<file path="src/rtl/uart_rx_cfg_pkg.sv">
// Shared encodings and helpers for the configurable UART receiver (and a later transmitter).
package uart_rx_cfg_pkg;

  // Parity selection; 2'b11 also means no parity.
  localparam logic [1:0] PAR_NONE = 2'b00;
  localparam logic [1:0] PAR_EVEN = 2'b01;
  localparam logic [1:0] PAR_ODD  = 2'b10;

  typedef enum logic [2:0] {
    IDLE      = 3'd0,
    START     = 3'd1,
    DATA      = 3'd2,
    PARITY    = 3'd3,
    STOP1     = 3'd4,
    STOP2     = 3'd5,
    WAIT_HIGH = 3'd6
  } rx_state_t;

  typedef struct packed {
    logic perr;
    logic ferr;
    logic brk;
  } rx_flags_t;

  function automatic logic parity_on(input logic [1:0] mode);
    return (mode != PAR_NONE) && (mode != 2'b11);
  endfunction

  function automatic logic majority3(input logic [2:0] h);
    return (h[0] & h[1]) | (h[0] & h[2]) | (h[1] & h[2]);
  endfunction

endpackage

</file>
<file path="src/rtl/uart_rx_cfg_sync_vote.sv">
// Two-flop synchroniser for the serial line followed by a 3-sample majority vote.
module uart_rx_cfg_sync_vote
  import uart_rx_cfg_pkg::*;
(
  input  logic clock,
  input  logic reset,
  input  logic signal_in,
  output logic s,
  output logic v,
  output logic fall
);

  logic       sync1_q;
  logic       sync2_q;
  logic [2:0] hist_q;

  // Synchroniser and history shift; everything idles high so reset never looks like a start.
  always_ff @(posedge clock) begin
    if (!reset) begin
      sync1_q <= 1'b1;
      sync2_q <= 1'b1;
      hist_q  <= 3'b111;
    end else begin
      sync1_q <= signal_in;
      sync2_q <= sync1_q;
      hist_q  <= {hist_q[1:0], sync2_q};
    end
  end

  assign s    = sync2_q;
  assign v    = majority3(hist_q);
  // hist_q[0] is the previous value of s.
  assign fall = hist_q[0] & ~sync2_q;

endmodule

</file>
<file path="src/rtl/uart_rx_cfg.sv">
// Configurable UART receiver: 5..9 data bits, optional parity, 1 or 2 stop bits,
// break/framing/parity reporting and a one-entry valid/ready holding register.
module uart_rx_cfg
  import uart_rx_cfg_pkg::*;
#(
  parameter int unsigned DATA_W  = 8,
  parameter int unsigned PRESC_W = 16
) (
  input  logic               clock,
  input  logic               reset,
  input  logic [PRESC_W-1:0] prescaler_max,
  input  logic [1:0]         parity_mode,
  input  logic               stop2,
  input  logic               signal_in,
  output logic               valid_out,
  input  logic               ready_in,
  output logic [DATA_W-1:0]  data_out,
  output logic               perr_out,
  output logic               ferr_out,
  output logic               brk_out,
  output logic               ovr_out,
  output logic               busy_out
);

  localparam int unsigned IdxW = (DATA_W > 8) ? 4 : 3;
  localparam logic [IdxW-1:0] LastIdx = IdxW'(DATA_W - 1);

  logic line_s;
  logic line_v;
  logic line_fall;

  uart_rx_cfg_sync_vote u_sync (
    .clock     (clock),
    .reset     (reset),
    .signal_in (signal_in),
    .s         (line_s),
    .v         (line_v),
    .fall      (line_fall)
  );

  rx_state_t          state_q, state_d;
  logic [PRESC_W-1:0] cnt_q, cnt_d;
  logic [IdxW-1:0]    idx_q, idx_d;
  logic [DATA_W-1:0]  shift_q, shift_d;
  logic               par_bit_q, par_bit_d;
  logic               perr_q, perr_d;
  logic [PRESC_W-1:0] sh_max_q, sh_max_d;
  logic [1:0]         sh_par_q, sh_par_d;
  logic               sh_stop2_q, sh_stop2_d;
  logic               done_q, done_d;
  rx_flags_t          fr_q, fr_d;

  logic sample;
  logic par_exp;

  assign sample  = (cnt_q == '0);
  assign par_exp = (sh_par_q == PAR_ODD) ? ~(^shift_q) : (^shift_q);

  // Frame FSM next-state: bit timing, shifting, parity and stop checks.
  always_comb begin
    state_d    = state_q;
    cnt_d      = cnt_q;
    idx_d      = idx_q;
    shift_d    = shift_q;
    par_bit_d  = par_bit_q;
    perr_d     = perr_q;
    sh_max_d   = sh_max_q;
    sh_par_d   = sh_par_q;
    sh_stop2_d = sh_stop2_q;
    done_d     = 1'b0;
    fr_d       = fr_q;

    if (state_q != IDLE && state_q != WAIT_HIGH) begin
      cnt_d = sample ? sh_max_q : (cnt_q - PRESC_W'(1));
    end

    unique case (state_q)
      IDLE: begin
        if (line_fall) begin
          // Frame configuration is frozen here for the whole frame.
          sh_max_d   = prescaler_max;
          sh_par_d   = parity_mode;
          sh_stop2_d = stop2;
          cnt_d      = prescaler_max >> 1;
          state_d    = START;
        end
      end
      START: begin
        if (sample) begin
          if (line_v) begin
            state_d = IDLE;
          end else begin
            state_d   = DATA;
            idx_d     = '0;
            perr_d    = 1'b0;
            par_bit_d = 1'b0;
          end
        end
      end
      DATA: begin
        if (sample) begin
          shift_d = {line_v, shift_q[DATA_W-1:1]};
          if (idx_q == LastIdx) begin
            state_d = parity_on(sh_par_q) ? PARITY : STOP1;
          end else begin
            idx_d = idx_q + IdxW'(1);
          end
        end
      end
      PARITY: begin
        if (sample) begin
          par_bit_d = line_v;
          perr_d    = (line_v != par_exp);
          state_d   = STOP1;
        end
      end
      STOP1: begin
        if (sample) begin
          if (line_v) begin
            if (sh_stop2_q) begin
              state_d = STOP2;
            end else begin
              done_d  = 1'b1;
              fr_d    = '{perr: perr_q, ferr: 1'b0, brk: 1'b0};
              state_d = IDLE;
            end
          end else begin
            done_d  = 1'b1;
            fr_d    = '{perr: perr_q, ferr: 1'b1,
                        brk: (shift_q == '0) && (!parity_on(sh_par_q) || !par_bit_q)};
            // Hold off start detection until the line has recovered.
            state_d = WAIT_HIGH;
          end
        end
      end
      STOP2: begin
        if (sample) begin
          done_d  = 1'b1;
          fr_d    = '{perr: perr_q, ferr: ~line_v, brk: 1'b0};
          state_d = line_v ? IDLE : WAIT_HIGH;
        end
      end
      WAIT_HIGH: begin
        if (line_s) state_d = IDLE;
      end
      default: state_d = IDLE;
    endcase
  end

  // Frame FSM state registers.
  always_ff @(posedge clock) begin
    if (!reset) begin
      state_q    <= IDLE;
      cnt_q      <= '0;
      idx_q      <= '0;
      shift_q    <= '0;
      par_bit_q  <= 1'b0;
      perr_q     <= 1'b0;
      sh_max_q   <= '0;
      sh_par_q   <= PAR_NONE;
      sh_stop2_q <= 1'b0;
      done_q     <= 1'b0;
      fr_q       <= '0;
    end else begin
      state_q    <= state_d;
      cnt_q      <= cnt_d;
      idx_q      <= idx_d;
      shift_q    <= shift_d;
      par_bit_q  <= par_bit_d;
      perr_q     <= perr_d;
      sh_max_q   <= sh_max_d;
      sh_par_q   <= sh_par_d;
      sh_stop2_q <= sh_stop2_d;
      done_q     <= done_d;
      fr_q       <= fr_d;
    end
  end

  logic              valid_q;
  logic [DATA_W-1:0] data_q;
  rx_flags_t         flags_q;
  logic              ovr_q;

  // Holding register: load a completed frame if free (or draining now), else mark overrun.
  // shift_q is still intact one clock after completion, so it is loaded directly.
  always_ff @(posedge clock) begin
    if (!reset) begin
      valid_q <= 1'b0;
      data_q  <= '0;
      flags_q <= '0;
      ovr_q   <= 1'b0;
    end else if (done_q) begin
      if (!valid_q || ready_in) begin
        valid_q <= 1'b1;
        data_q  <= shift_q;
        flags_q <= fr_q;
        ovr_q   <= 1'b0;
      end else begin
        ovr_q <= 1'b1;
      end
    end else if (valid_q && ready_in) begin
      valid_q <= 1'b0;
    end
  end

  assign valid_out = valid_q;
  assign data_out  = data_q;
  assign perr_out  = flags_q.perr;
  assign ferr_out  = flags_q.ferr;
  assign brk_out   = flags_q.brk;
  assign ovr_out   = ovr_q;
  assign busy_out  = (state_q != IDLE);

endmodule

</file>
<file path="config.mk">
export PLATFORM = ihp-sg13g2
export DESIGN_NAME = uart_rx_cfg
export DESIGN_NICKNAME = d
export VERILOG_FILES = /design/src/rtl/uart_rx_cfg_pkg.sv /design/src/rtl/uart_rx_cfg_sync_vote.sv /design/src/rtl/uart_rx_cfg.sv
export SDC_FILE = /design/constraint.sdc
export NUM_CORES = 1
export LEC_CHECK = 0
export BUFFER_PORTS_ARGS = -buffer_cell sg13g2_buf_2
export CAP_MARGIN = 10
export CORE_ASPECT_RATIO = 1.2
export CORE_MARGIN = 24
export CORE_UTILIZATION = 55
export CTS_BUF_LIST = sg13g2_buf_4 sg13g2_buf_8
export DETAILED_ROUTE_END_ITERATION = 10
export GPL_ROUTABILITY_DRIVEN = 0
export PLACE_DENSITY = 0.8
export SYNTH_ARGS = -nofsm -noshare
export SYNTH_HDL_FRONTEND = slang
export SYNTH_HIERARCHICAL = 1
export SYNTH_SLANG_ARGS = --single-unit
</file>
<file path="constraint.sdc">
create_clock -name clock -period 1.4 [get_ports clock]
set_clock_uncertainty 0.05 [all_clocks]
set_input_delay 0.07 -clock clock [delete_from_list [all_inputs] [get_ports clock]]
set_output_delay 0.07 -clock clock [all_outputs]
set_load 0.02 [all_outputs]
</file>
==> results.env, run 1 <==
GRT_MAX_DEGREE=17
FINAL.FILL_COUNT=585
DIE_WIDTH_UM=152
VDD_IR_DROP_MAX_mV=11.9
SYNTH_CELL_TYPES=34
DRTPASS1ITERATIONS=5
SYNTH-WARNING-COUNT=4
WORST_SETUP_PATH_END_KIND='register'
TIMING.CRITICAL_PATH.ARRIVAL_PS=1520
CLKSLEWWORSTSETUPHOLDPATHS_PS=30
CORE_AREA_MM2=0.0125
CTS_TREE='built'
MAX_FREQ_GHz=0.732
SETUP_VIOL=0
MULTI_INPUT_AREA_MM2=0.00323
CTS_NUM_SINKS=73
FINAL_LAYOUT_SIZE_SUFFIX_GT1_SHARE_PCT=14.1
TOTAL_POWER_mW=6.36
SLEW_VIOL_FINAL=0
NETLIST_AREA_MM2=0.00707
MAX-CAP-VIOLATIONS=0
YOSYSSEQAREASHARE_PCT=50.6
FINISH.INSTANCE_AREA_MM2=0.00910
REPORT.FINAL.HOLD_VIOL_COUNT=0
R2R_SLACK_PS=30
VIAS_IN_THE_FIRST_GLOBAL_ROUTE=3528
CELL_TYPES_WITH_THE_HIGHEST_COUNTS_AFTER_SYNTHESIS='73 x sg13g2_dfrbpq_1, 73 x sg13g2_nand2_1, 57 x sg13g2_a21oi_1, 30 x sg13g2_o21ai_1, 23 x sg13g2_nand2b_1'
WL_MM=13.7
DETAIL-ROUTE-ANTENNA-NETS=0
INSERTION_DELAY_PS=330
ANTENNA_FOUND_INITIAL=0
DPL_CELL_AREA_MM2=0.00813
WORST_HOLD_PATH_TYPE='reg -> reg'
R2R_PATH_END='shift_q[6]'
PORT_BUFFERS=36
GRT_SETUP_UNREPAIRED='yes'
NETLIST.AREA_LEADER.SHARE_PCT=50.6
SEQUENTIAL_CELL_AREA_MM2=0.00358
R2R.WORST_PATH.CELLS=7
PERIOD_SHARE_PCT=97.6
DRT-INITIAL-DRC-COUNT=230
POST_DRT_VIA_CELL_RATIO=5.70
SYN_AREA_PER_CELL_UM2=15.8
WIRE_LENGTH_OF_THE_FIRST_GLOBAL_ROUTING_PASS_MM=21.7
TNS_PS=0
DETAIL_ROUTE.DRC_VIOLATIONS=0
TOP_CELLS_BY_AREA_IN_THE_SYNTHESIZED_NETLIST='sg13g2_dfrbpq_1 51%, sg13g2_nand2_1 7.5%, sg13g2_a21oi_1 7.3%'
HOLD_PATH_STARTPOINT='u_sync/sync1_q'
START_UTIL_PCT=56.7
NETS=662
SYNTH_CELLS=449
TIMING.RR.START='cnt_q[0]'
OUTCOME='finished with violations'
CP_DATA_REQUIRED_TIME_PS=1550
DP.FINAL_HPWL_MM=10.0
TIMING.MAX_SLEW.REL_SLACK_PCT=86.6
DESIGN.PORTCOUNT=37
CRIT_PATH_START='cnt_q[0]'
NUM_ANTENNA_CELLS=0
SYNTHFLOPTYPE='sg13g2_dfrbpq_1'
WORSTHOLDPATHCELLS=1
LARGEST_AREA_CONTRIBUTOR_IN_THE_SYNTHESIZED_NETLIST='sg13g2_dfrbpq_1'
FIN_CRIT_PS=1370
AVGROUTEDWIREPERCELL_UM=21.3
CTS_INSERTED_BUFFERS=17
GRT_USE_TOTAL_PCT=7.29
MIN_TO='u_sync/s'
CLOCK_TREE.ROOT_CELL='sg13g2_buf_4'
TAPCELLCOUNT=0
SYNTH.FF_LATCH_COUNT=73
DIE_AREA_MM2=0.0261
WORST_PIN_SLEW_PS=335
PATH_MAX_FANOUT=8
FIN_UTIL_PCT=72.9
WORSTSETUPPATHTYPE='reg -> reg'
CTSLONGESTPATHBUFFERS=2
STATIC-LEAKAGE-POWER_nW=261
FAILED_CHECKS='fanout limit'
POWER-PER-CELL-AREA_mW_PER_MM2=699
GLOBALROUTEOVERFLOWTOTAL=0
ROWS=32
CLOCK_TREE.HTREE_LEVEL_COUNT=4
ROUTED-VIA-COUNT=3668
DIE_HEIGHT_UM=172
WORST_SETUP_PATH_START_KIND='register'
DRV_FANOUT=1
AREAGROWTHSYNTHTOFINISH_PCT=28.7
-- stage by stage --
step | hold WS [ps] | worst slack, ps | instances
2_1_floorplan | 93.3 | 23.4 | 520
3_3_place_gp | 180 | 62.8 | 588
3_5_place_dp | 193 | -11.4 | 588
4_1_cts | 207 | 17.3 | 636
5_1_grt | 205 | -72.7 | 644
6_report | 219 | 34.0 | 644
-- repair_timing --
item	CTS	global route
hold buffers	22	0
hold endpoints to repair	44	0
pin swaps	1	11
setup buffers	2	9
gates resized for setup	0	24
endpoints found under the setup margin	4	36
-- logic make-up after synthesis --
family,share of synthesized area (%)
simple gates,26.7
compound gates,14.0
flops,50.6
buf+inv,4.59
xor+xnor,2.67
mux,1.28
other cells,0.205
-- cell type report --
type / instances / share of cell area, %
Clock inverter: 7 / 0.419
Inverter: 14 / 0.857
Clock buffer: 17 / 4.31
Timing Repair Buffer: 128 / 13.8
Multi-Input combinational cell: 332 / 35.5
Sequential cell: 73 / 39.3
Tie cell: 73 / 5.82
-- how the worst max path moves through the flow --
stage          slack (ps)           to  depth (start not counted)
2_1_floorplan          20     idx_q[2]                          7
3_3_place_gp           60  sh_max_q[3]                          6
3_5_place_dp          -10   shift_q[4]                          7
4_1_cts                20       perr_q                          6
5_1_grt               -70   shift_q[6]                          7
6_report               30   shift_q[6]                          7
-- sequential cells by signal, indices dropped and copies added, names as in the netlist, 2 cells and up --
| signal | cells |
|---|---|
| fr_q | 3 |
| sh_par_q | 2 |
| cnt_q | 16 |
| sh_max_q | 16 |
| state_q | 3 |
| shift_q | 8 |
| data_out | 8 |
| idx_q | 3 |
| u_sync/hist_q | 3 |
-- layout by cell type (no fill, tap or decap), types with 11 or more instances in the layout --
master,n
sg13g2_nor3_1,17
sg13g2_dfrbpq_1,71
sg13g2_o21ai_1,30
sg13g2_buf_8,16
sg13g2_a21oi_1,55
sg13g2_nor2_1,18
sg13g2_buf_2,45
sg13g2_buf_1,55
sg13g2_inv_1,20
sg13g2_tiehi,73
sg13g2_nand2_1,68
sg13g2_nand2b_1,23
sg13g2_nor4_1,11
sg13g2_dlygate4sd3_1,22
sg13g2_nand3_1,18
-- critical path: stages, from the launching register on --
cell and delay [ps]:
sg13g2_dfrbpq_2 190, sg13g2_nor4_2 180, sg13g2_nand4_1 150, sg13g2_buf_4 130, sg13g2_nor4_2 210, sg13g2_buf_4 190
sg13g2_nand2b_1 90, sg13g2_a21oi_1 60
-- per-layer routing --
metal / track usage, % / wire (µm) / vias to the layer above
Metal1: - / - / 1935
Metal2: 20.9 / 7840 / 1605
Metal3: 9.43 / 4960 / 128
Metal4: 0.535 / 883 / 0
Metal5: 0 / 0 / -
-- power breakdown --
part           switching, mW  total, mW  internal (mW)
registers              0.111       3.20           3.09
logic                  0.987       1.72          0.735
clock network          0.562       1.44          0.875
(Power assumes the default switching activity.)
==> inputs of run 2 (changes only) <==
--- a/config.mk
+++ b/config.mk
@@ -14,6 +14,7 @@
 export DETAILED_ROUTE_END_ITERATION = 10
 export GPL_ROUTABILITY_DRIVEN = 0
 export PLACE_DENSITY = 0.8
+export SETUP_SLACK_MARGIN = 0.5
 export SYNTH_ARGS = -nofsm -noshare
 export SYNTH_HDL_FRONTEND = slang
 export SYNTH_HIERARCHICAL = 1
==> run 2 against run 1 <==
  * First-iteration DRC count rose by 74%
  * Critical path type unchanged
  * Worst hold slack worse by 200 ps
  * Worst setup slack worse by 83 ps
  * Wire length is 33% higher
  * Clock power rose by 6%
  * Fmax decreased by 5.7%
  * Largest cell class is now multi-input gates
  * Core utilization up 10 points
  * The run ends with fanout limit, setup timing unresolved
==> results.env, run 2 (same netlist as run 1, synthesis figures left out) <==
WL_MM=18.3
DIE_HEIGHT_UM=172
INSERTION_DELAY_PS=350
DRV_FANOUT=1
PLACE_WORST_SETUP_SLACK_PS=6.41
AREAGROWTHSYNTHTOFINISH_PCT=46.3
MAX-CAP-VIOLATIONS=0
DRTPASS1ITERATIONS=5
SETUP_VIOL=1
DETAIL_ROUTE.DRC_VIOLATIONS=0
TIMING.CRITICAL_PATH.ARRIVAL_PS=1560
DIE_AREA_MM2=0.0261
FINAL_CELL_MIX='73 x sg13g2_tiehi, 65 x sg13g2_dfrbpq_1, 54 x sg13g2_buf_2, 47 x sg13g2_buf_1, 42 x sg13g2_nand2_1'
FINAL-INSTANCE-COUNT-EXCL-FILL=674
TNS_PS=-48.5
WORST_PIN_SLEW_PS=247
MAX_FREQ_GHz=0.690
PORT_BUFFERS=36
POWER-PER-CELL-AREA_mW_PER_MM2=756
DIE_WIDTH_UM=152
GRT_USE_TOTAL_PCT=7.80
CTS_NUM_SINKS=73
TIMING.MAX_SLEW.REL_SLACK_PCT=90.1
CTS_INSERTED_BUFFERS=17
GRT_SETUP_UNREPAIRED='yes'
NUM_ANTENNA_CELLS=0
VDD_IR_DROP_MAX_mV=10.2
POST_DRT_VIA_CELL_RATIO=6.29
ROUTED-VIA-COUNT=4238
GLOBALROUTEOVERFLOWTOTAL=0
NETS=686
SETUP_WS_PS=-48.5
PERIOD_SHARE_PCT=103
WORSTSETUPPATHTYPE='reg -> reg'
COMB_POWER_SHARE_PCT=38.9
CORE_AREA_MM2=0.0125
SWITCHINGPOWER_mW=2.23
REPORT.FINAL.HOLD_VIOL_COUNT=0
SEQ_POWER_SHARE_PCT=41.5
AVGROUTEDWIREPERCELL_UM=27.1
ROWS=32
CELL_INTERNAL_PWR_mW=5.60
OUTCOME='finished with violations'
FINAL_LAYOUT_SIZE_SUFFIX_GT1_SHARE_PCT=29.8
SEQUENTIAL_CELL_AREA_MM2=0.00359
GRT_MAX_DEGREE=17
WORST_SETUP_PATH_START_KIND='register'
POWER_SWITCHING_SHARE_PCT=28.5
MULTI_INPUT_AREA_MM2=0.00361
SLEW_VIOL_FINAL=0
WORST_HOLD_PATH_TYPE='in -> reg'
DP.FINAL_HPWL_MM=9.94
STATIC-LEAKAGE-POWER_nW=236
CLOCK_TREE.ROOT_CELL='sg13g2_buf_4'
CLOCK_TREE.HTREE_LEVEL_COUNT=4
FIN_CRIT_PS=1450
MOSTFREQUENTLAYOUTCELL='sg13g2_tiehi'
CP_DATA_REQUIRED_TIME_PS=1510
DRT-INITIAL-DRC-COUNT=401
FINAL.FILL_COUNT=397
DETAIL-ROUTE-ANTENNA-NETS=0
CLKPWRFRAC_PCT=19.6
ANTENNA_FOUND_INITIAL=0
START_UTIL_PCT=56.7
PLACED_CELLS=582
CLKSLEWWORSTSETUPHOLDPATHS_PS=40
CTS_TREE='built'
LARGESTREGISTERS='cnt_q: 16 flops, sh_max_q: 16 flops'
FAILED_CHECKS='fanout limit, setup timing'
WORST_SETUP_PATH_END_KIND='register'
CTSLONGESTPATHBUFFERS=2
DESIGN.PORTCOUNT=37
TOTAL_POWER_mW=7.83
WIRE_LENGTH_OF_THE_FIRST_GLOBAL_ROUTING_PASS_MM=23.5
PATH_MAX_FANOUT=5
TAPCELLCOUNT=0
VIAS_IN_THE_FIRST_GLOBAL_ROUTE=3714
[run 2: changes by cell type in the layout (fill, tap and decap cells not counted), moves of 10 or more]
| cell | delta |
|---|---|
| sg13g2_a21oi_1 | -25 |
| sg13g2_a21oi_2 | +25 |
| sg13g2_buf_16 | +11 |
| sg13g2_buf_8 | +14 |
| sg13g2_nand2_1 | -26 |
| sg13g2_nand2_2 | +26 |
| sg13g2_nor3_1 | -10 |
| sg13g2_nor3_2 | +10 |
[run 2: worst max-delay path, cell delays in order (launching register included)]
cell and delay, ps:
sg13g2_dfrbpq_1 230, sg13g2_nor2_1 130, sg13g2_nand4_1 130, sg13g2_buf_2 130, sg13g2_buf_2 90, sg13g2_buf_2 90, sg13g2_nor4_2 110, sg13g2_nor3_1 80
sg13g2_nor4_1 220
[run 2: worst paths after layout]
check | from | to | slack (ps) | cells after the start
setup reg to reg | cnt_q[6] | cnt_q[12] | -50 | 8
hold reg to reg | u_sync/sync1_q | u_sync/s | 220 | 1
hold / removal | reset | cnt_q[11] | 20 | 4
setup / recovery | cnt_q[6] | cnt_q[12] | -50 | 8
[run 2: stage by stage]
stage / cell area (µm²) / utilization, % / hold slack [ps]
finish: 10300 / 82.9 / 20.2
global route: 10300 / 82.9 / 15.0
CTS: 9540 / 76.4 / 7.47
detailed placement: 8210 / 65.8 / 196
global placement: 8210 / 65.8 / 189
floorplan: 7890 / - / 93.3
[run 2: layer usage]
metal	GRT usage [%]	routed length, µm
Metal3	9.90	6410
Metal5	0	12
Metal2	22.6	9550
Metal4	0.535	2280
[run 2: what timing repair did]
| action | in CTS | in global routing |
|---|---|---|
| endpoints found under the hold margin | 39 | 0 |
| hold buffers | 22 | 0 |
| resized for setup | 51 | 87 |
| pin swaps | 28 | 20 |
| setup buffers | 29 | 11 |
| endpoints found under the setup margin | 64 | 68 |
[run 2: layout make-up]
type	instances	share of cell area [%]
clock inverter	13	0.684
tie	73	5.12
timing repair buffer	152	20.1
multi-input combinational	332	34.9
inverter	14	0.772
clock buffer	17	3.79
sequential	73	34.7
[run 2: power groups by stage]
stage | Sequential, mW | Combinational [mW] | Clock [mW]
after floorplan | 3.21 | 1.28 | 0
after global placement | 3.23 | 1.45 | 0
after detailed placement | 3.24 | 1.50 | 0
after CTS | 3.22 | 2.10 | 1.53
after global routing | 3.26 | 3.21 | 1.63
final | 3.25 | 3.05 | 1.53
==> inputs of run 3 (changes only) <==
--- a/config.mk
+++ b/config.mk
@@ -5,15 +5,14 @@
 export SDC_FILE = /design/constraint.sdc
 export NUM_CORES = 1
 export LEC_CHECK = 0
-export BUFFER_PORTS_ARGS = -buffer_cell sg13g2_buf_2
+export BUFFER_PORTS_ARGS = -buffer_cell sg13g2_buf_1
 export CAP_MARGIN = 10
 export CORE_ASPECT_RATIO = 1.2
 export CORE_MARGIN = 24
-export CORE_UTILIZATION = 55
+export CORE_UTILIZATION = 43
 export CTS_BUF_LIST = sg13g2_buf_4 sg13g2_buf_8
 export DETAILED_ROUTE_END_ITERATION = 10
 export GPL_ROUTABILITY_DRIVEN = 0
-export PLACE_DENSITY = 0.8
 export SETUP_SLACK_MARGIN = 0.5
 export SYNTH_ARGS = -nofsm -noshare
 export SYNTH_HDL_FRONTEND = slang
==> run 3 against run 2 <==
  * The flow finishes with violations (fanout limit)
  * Via count fell by 14%
  * Sequential share of layout area rose by 2.5 points
  * Sequential power about the same
  * Count of clock-buffer cells in the layout unchanged
  * Register-to-register slack gained 130 ps
  * Critical path type unchanged
==> results.env, run 3 (same netlist as run 1, synthesis figures left out) <==
OUTCOME='finished with violations'
FAILED_CHECKS='fanout limit'
METAL2_USAGE_IN_GLOBAL_ROUTING_PCT=16.2
GLOBAL_ROUTE.USAGE.METAL3_PCT=8.92
WORST_SETUP_PATH_START_KIND='register'
DIE_AREA_MM2=0.0311
GRT_MAX_DEGREE=17
WORST_HOLD_PATH_TYPE='in -> reg'
R2R_PATH_END='fr_q[0]'
PERIOD_SHARE_PCT=93.9
GRT_SETUP_UNREPAIRED='yes'
INSERTION_DELAY_PS=340
CLOCK_TREE.HTREE_LEVEL_COUNT=4
WL_MM=13.8
DESIGN.PORTCOUNT=37
WORSTSETUPPATHTYPE='reg -> reg'
GRT_USE_TOTAL_PCT=6.10
CP_SLOWEST_STAGE_DELAY_PS=190
FIN_CRIT_PS=1320
WORSTHOLDPATHCELLS=4
CTS_INSERTED_BUFFERS=17
FINAL_CELL_MIX='90 x sg13g2_buf_1, 73 x sg13g2_tiehi, 63 x sg13g2_dfrbpq_1, 45 x sg13g2_nand2_1, 44 x sg13g2_a21oi_1'
POWER-PER-CELL-AREA_mW_PER_MM2=719
WIRE_LENGTH_OF_THE_FIRST_GLOBAL_ROUTING_PASS_MM=21.7
TIMING.RR.START='cnt_q[3]'
WORST_SETUP_PATH_END_KIND='register'
AVGROUTEDWIREPERCELL_UM=20.7
ROUTED-VIA-COUNT=3645
ROWS=36
NUM_ANTENNA_CELLS=0
NETS=679
CTS_TREE='built'
TAPCELLCOUNT=0
DP.FINAL_HPWL_MM=9.98
SETUP_WS_PS=84.9
CRITICAL_PATH.TOP_DELAY_FAMILY='simple AND/OR/NAND/NOR gates'
FINAL_LAYOUT_SIZE_SUFFIX_GT1_SHARE_PCT=19.6
GRTUSAGEMETAL4_PCT=0
AREAGROWTHSYNTHTOFINISH_PCT=36.4
REPORT.FINAL.HOLD_VIOL_COUNT=0
CORE_AREA_MM2=0.0159
CLKSLEWWORSTSETUPHOLDPATHS_PS=30
DIE_WIDTH_UM=165
CRITICAL_PATH_BUF_INV_COUNT=3
DRV_FANOUT=1
VIAS_IN_THE_FIRST_GLOBAL_ROUTE=3533
WORST_PIN_SLEW_PS=236
SETUP_VIOL=0
SLEW_VIOL_FINAL=0
CTS_NUM_SINKS=73
VDD_IR_DROP_MAX_mV=10.3
ANTENNA_FOUND_INITIAL=0
POST_DRT_VIA_CELL_RATIO=5.46
DRT-INITIAL-DRC-COUNT=162
MIN_TO='valid_out'
CLOCK_TREE.ROOT_CELL='sg13g2_buf_4'
STATIC-LEAKAGE-POWER_nW=446
PATH_MAX_FANOUT=6
PORT_BUFFERS=36
HOLD_WS_PS=28.2
PLACE_WORST_SETUP_SLACK_PS=60.0
TIMING.MAX_SLEW.REL_SLACK_PCT=90.6
SLOWEST_STAGE='sg13g2_dfrbpq_2'
R2R.WORST_PATH.CELLS=8
CRIT_CHAIN='nor4_2 -> nand4_1 -> buf_4 -> buf_4 -> nor4_2 -> buf_2 -> nand2b_1 -> a21oi_1'
TIMING.CRITICAL_PATH.ARRIVAL_PS=1480
DETAIL-ROUTE-ANTENNA-NETS=0
MOSTFREQUENTLAYOUTCELL='sg13g2_buf_1'
MAX-CAP-VIOLATIONS=0
HOLD_PATH_STARTPOINT='ready_in'
GLOBALROUTEOVERFLOWTOTAL=0
BUSIEST_LAYER_IN_GLOBAL_ROUTING='Metal2'
START_UTIL_PCT=44.6
TOTAL_POWER_mW=6.94
DETAIL_ROUTE.DRC_VIOLATIONS=0
DRTPASS1ITERATIONS=4
DIE_HEIGHT_UM=188
R2R_SLACK_PS=80
CTSLONGESTPATHBUFFERS=2
MAX_FREQ_GHz=0.760
CP_DATA_REQUIRED_TIME_PS=1570
LARGESTREGISTERS='cnt_q: 16 flops, sh_max_q: 16 flops'
run 3: cell count changes in the layout (fill, tap and decap cells not counted), moves of 3 or more:
cell | before | now
sg13g2_a21oi_1 | 30 | 44
sg13g2_nand2_2 | 32 | 29
sg13g2_buf_16 | 11 | 1
sg13g2_buf_2 | 54 | 17
sg13g2_nand2_1 | 42 | 45
sg13g2_nor4_1 | 5 | 8
sg13g2_buf_1 | 47 | 90
sg13g2_buf_8 | 30 | 26
sg13g2_a21oi_2 | 28 | 14
sg13g2_nor3_1 | 7 | 10
sg13g2_nor3_2 | 13 | 10
sg13g2_nor4_2 | 11 | 8
run 3: worst max-delay path by stage:
stage | start | to | slack, ps | cells past startpoint
final | cnt_q[3] | fr_q[0] | 80 | 8
after global routing | cnt_q[0] | cnt_q[14] | -0.7 | 7
after CTS | cnt_q[0] | shift_q[0] | 120 | 7
after detailed placement | cnt_q[1] | cnt_q[13] | 60 | 8
after global placement | cnt_q[11] | shift_q[1] | 70 | 6
after floorplan | cnt_q[1] | idx_q[2] | 90 | 7
run 3: cell type report:
class,count,area [µm²]
fill,842,6220
sequential,73,3590
multi-input combinational,332,3470
timing repair buffer,145,1520
tie,73,530
clock buffer,17,392
inverter,14,79.8
clock inverter,13,70.8
run 3: what timing repair did:
item,4_1_cts,5_1_grt
endpoints found under the hold margin,36,0
resized for setup,60,28
endpoints found under the setup margin,64,68
hold buffers,21,0
pin swaps,16,20
setup buffers,33,4
run 3: per-stage QoR:
step                cells  cell area (µm²)  utilization (%)  setup TNS (ps)
detailed placement    579             8120             51.2               0
global route          667             9650             60.8          -0.667
global placement      579             8120             51.2               0
floorplan             520             7890                -               0
finish                667             9650             60.8               0
CTS                   663             9470             59.7               0
run 3: power by group:
part	switching (mW)	internal, mW
Combinational	1.11	1.11
Clock	0.602	0.890
Sequential	0.130	3.10
run 3: worst register-to-register path, stage by stage (launching register included):
cell and delay, ps:
sg13g2_dfrbpq_2 190, sg13g2_nor4_2 160, sg13g2_nand4_1 160, sg13g2_buf_4 140, sg13g2_buf_4 80, sg13g2_nor4_2 130
sg13g2_buf_2 150, sg13g2_nand2b_1 80, sg13g2_a21oi_1 60
run 3: per-layer routing:
metal	vias to the layer above	share of wire [%]	routed length, µm
Metal4	0	4.2	574
Metal1	1966	-	-
Metal3	88	39	5310
Metal5	-	0	0
Metal2	1591	57	7900
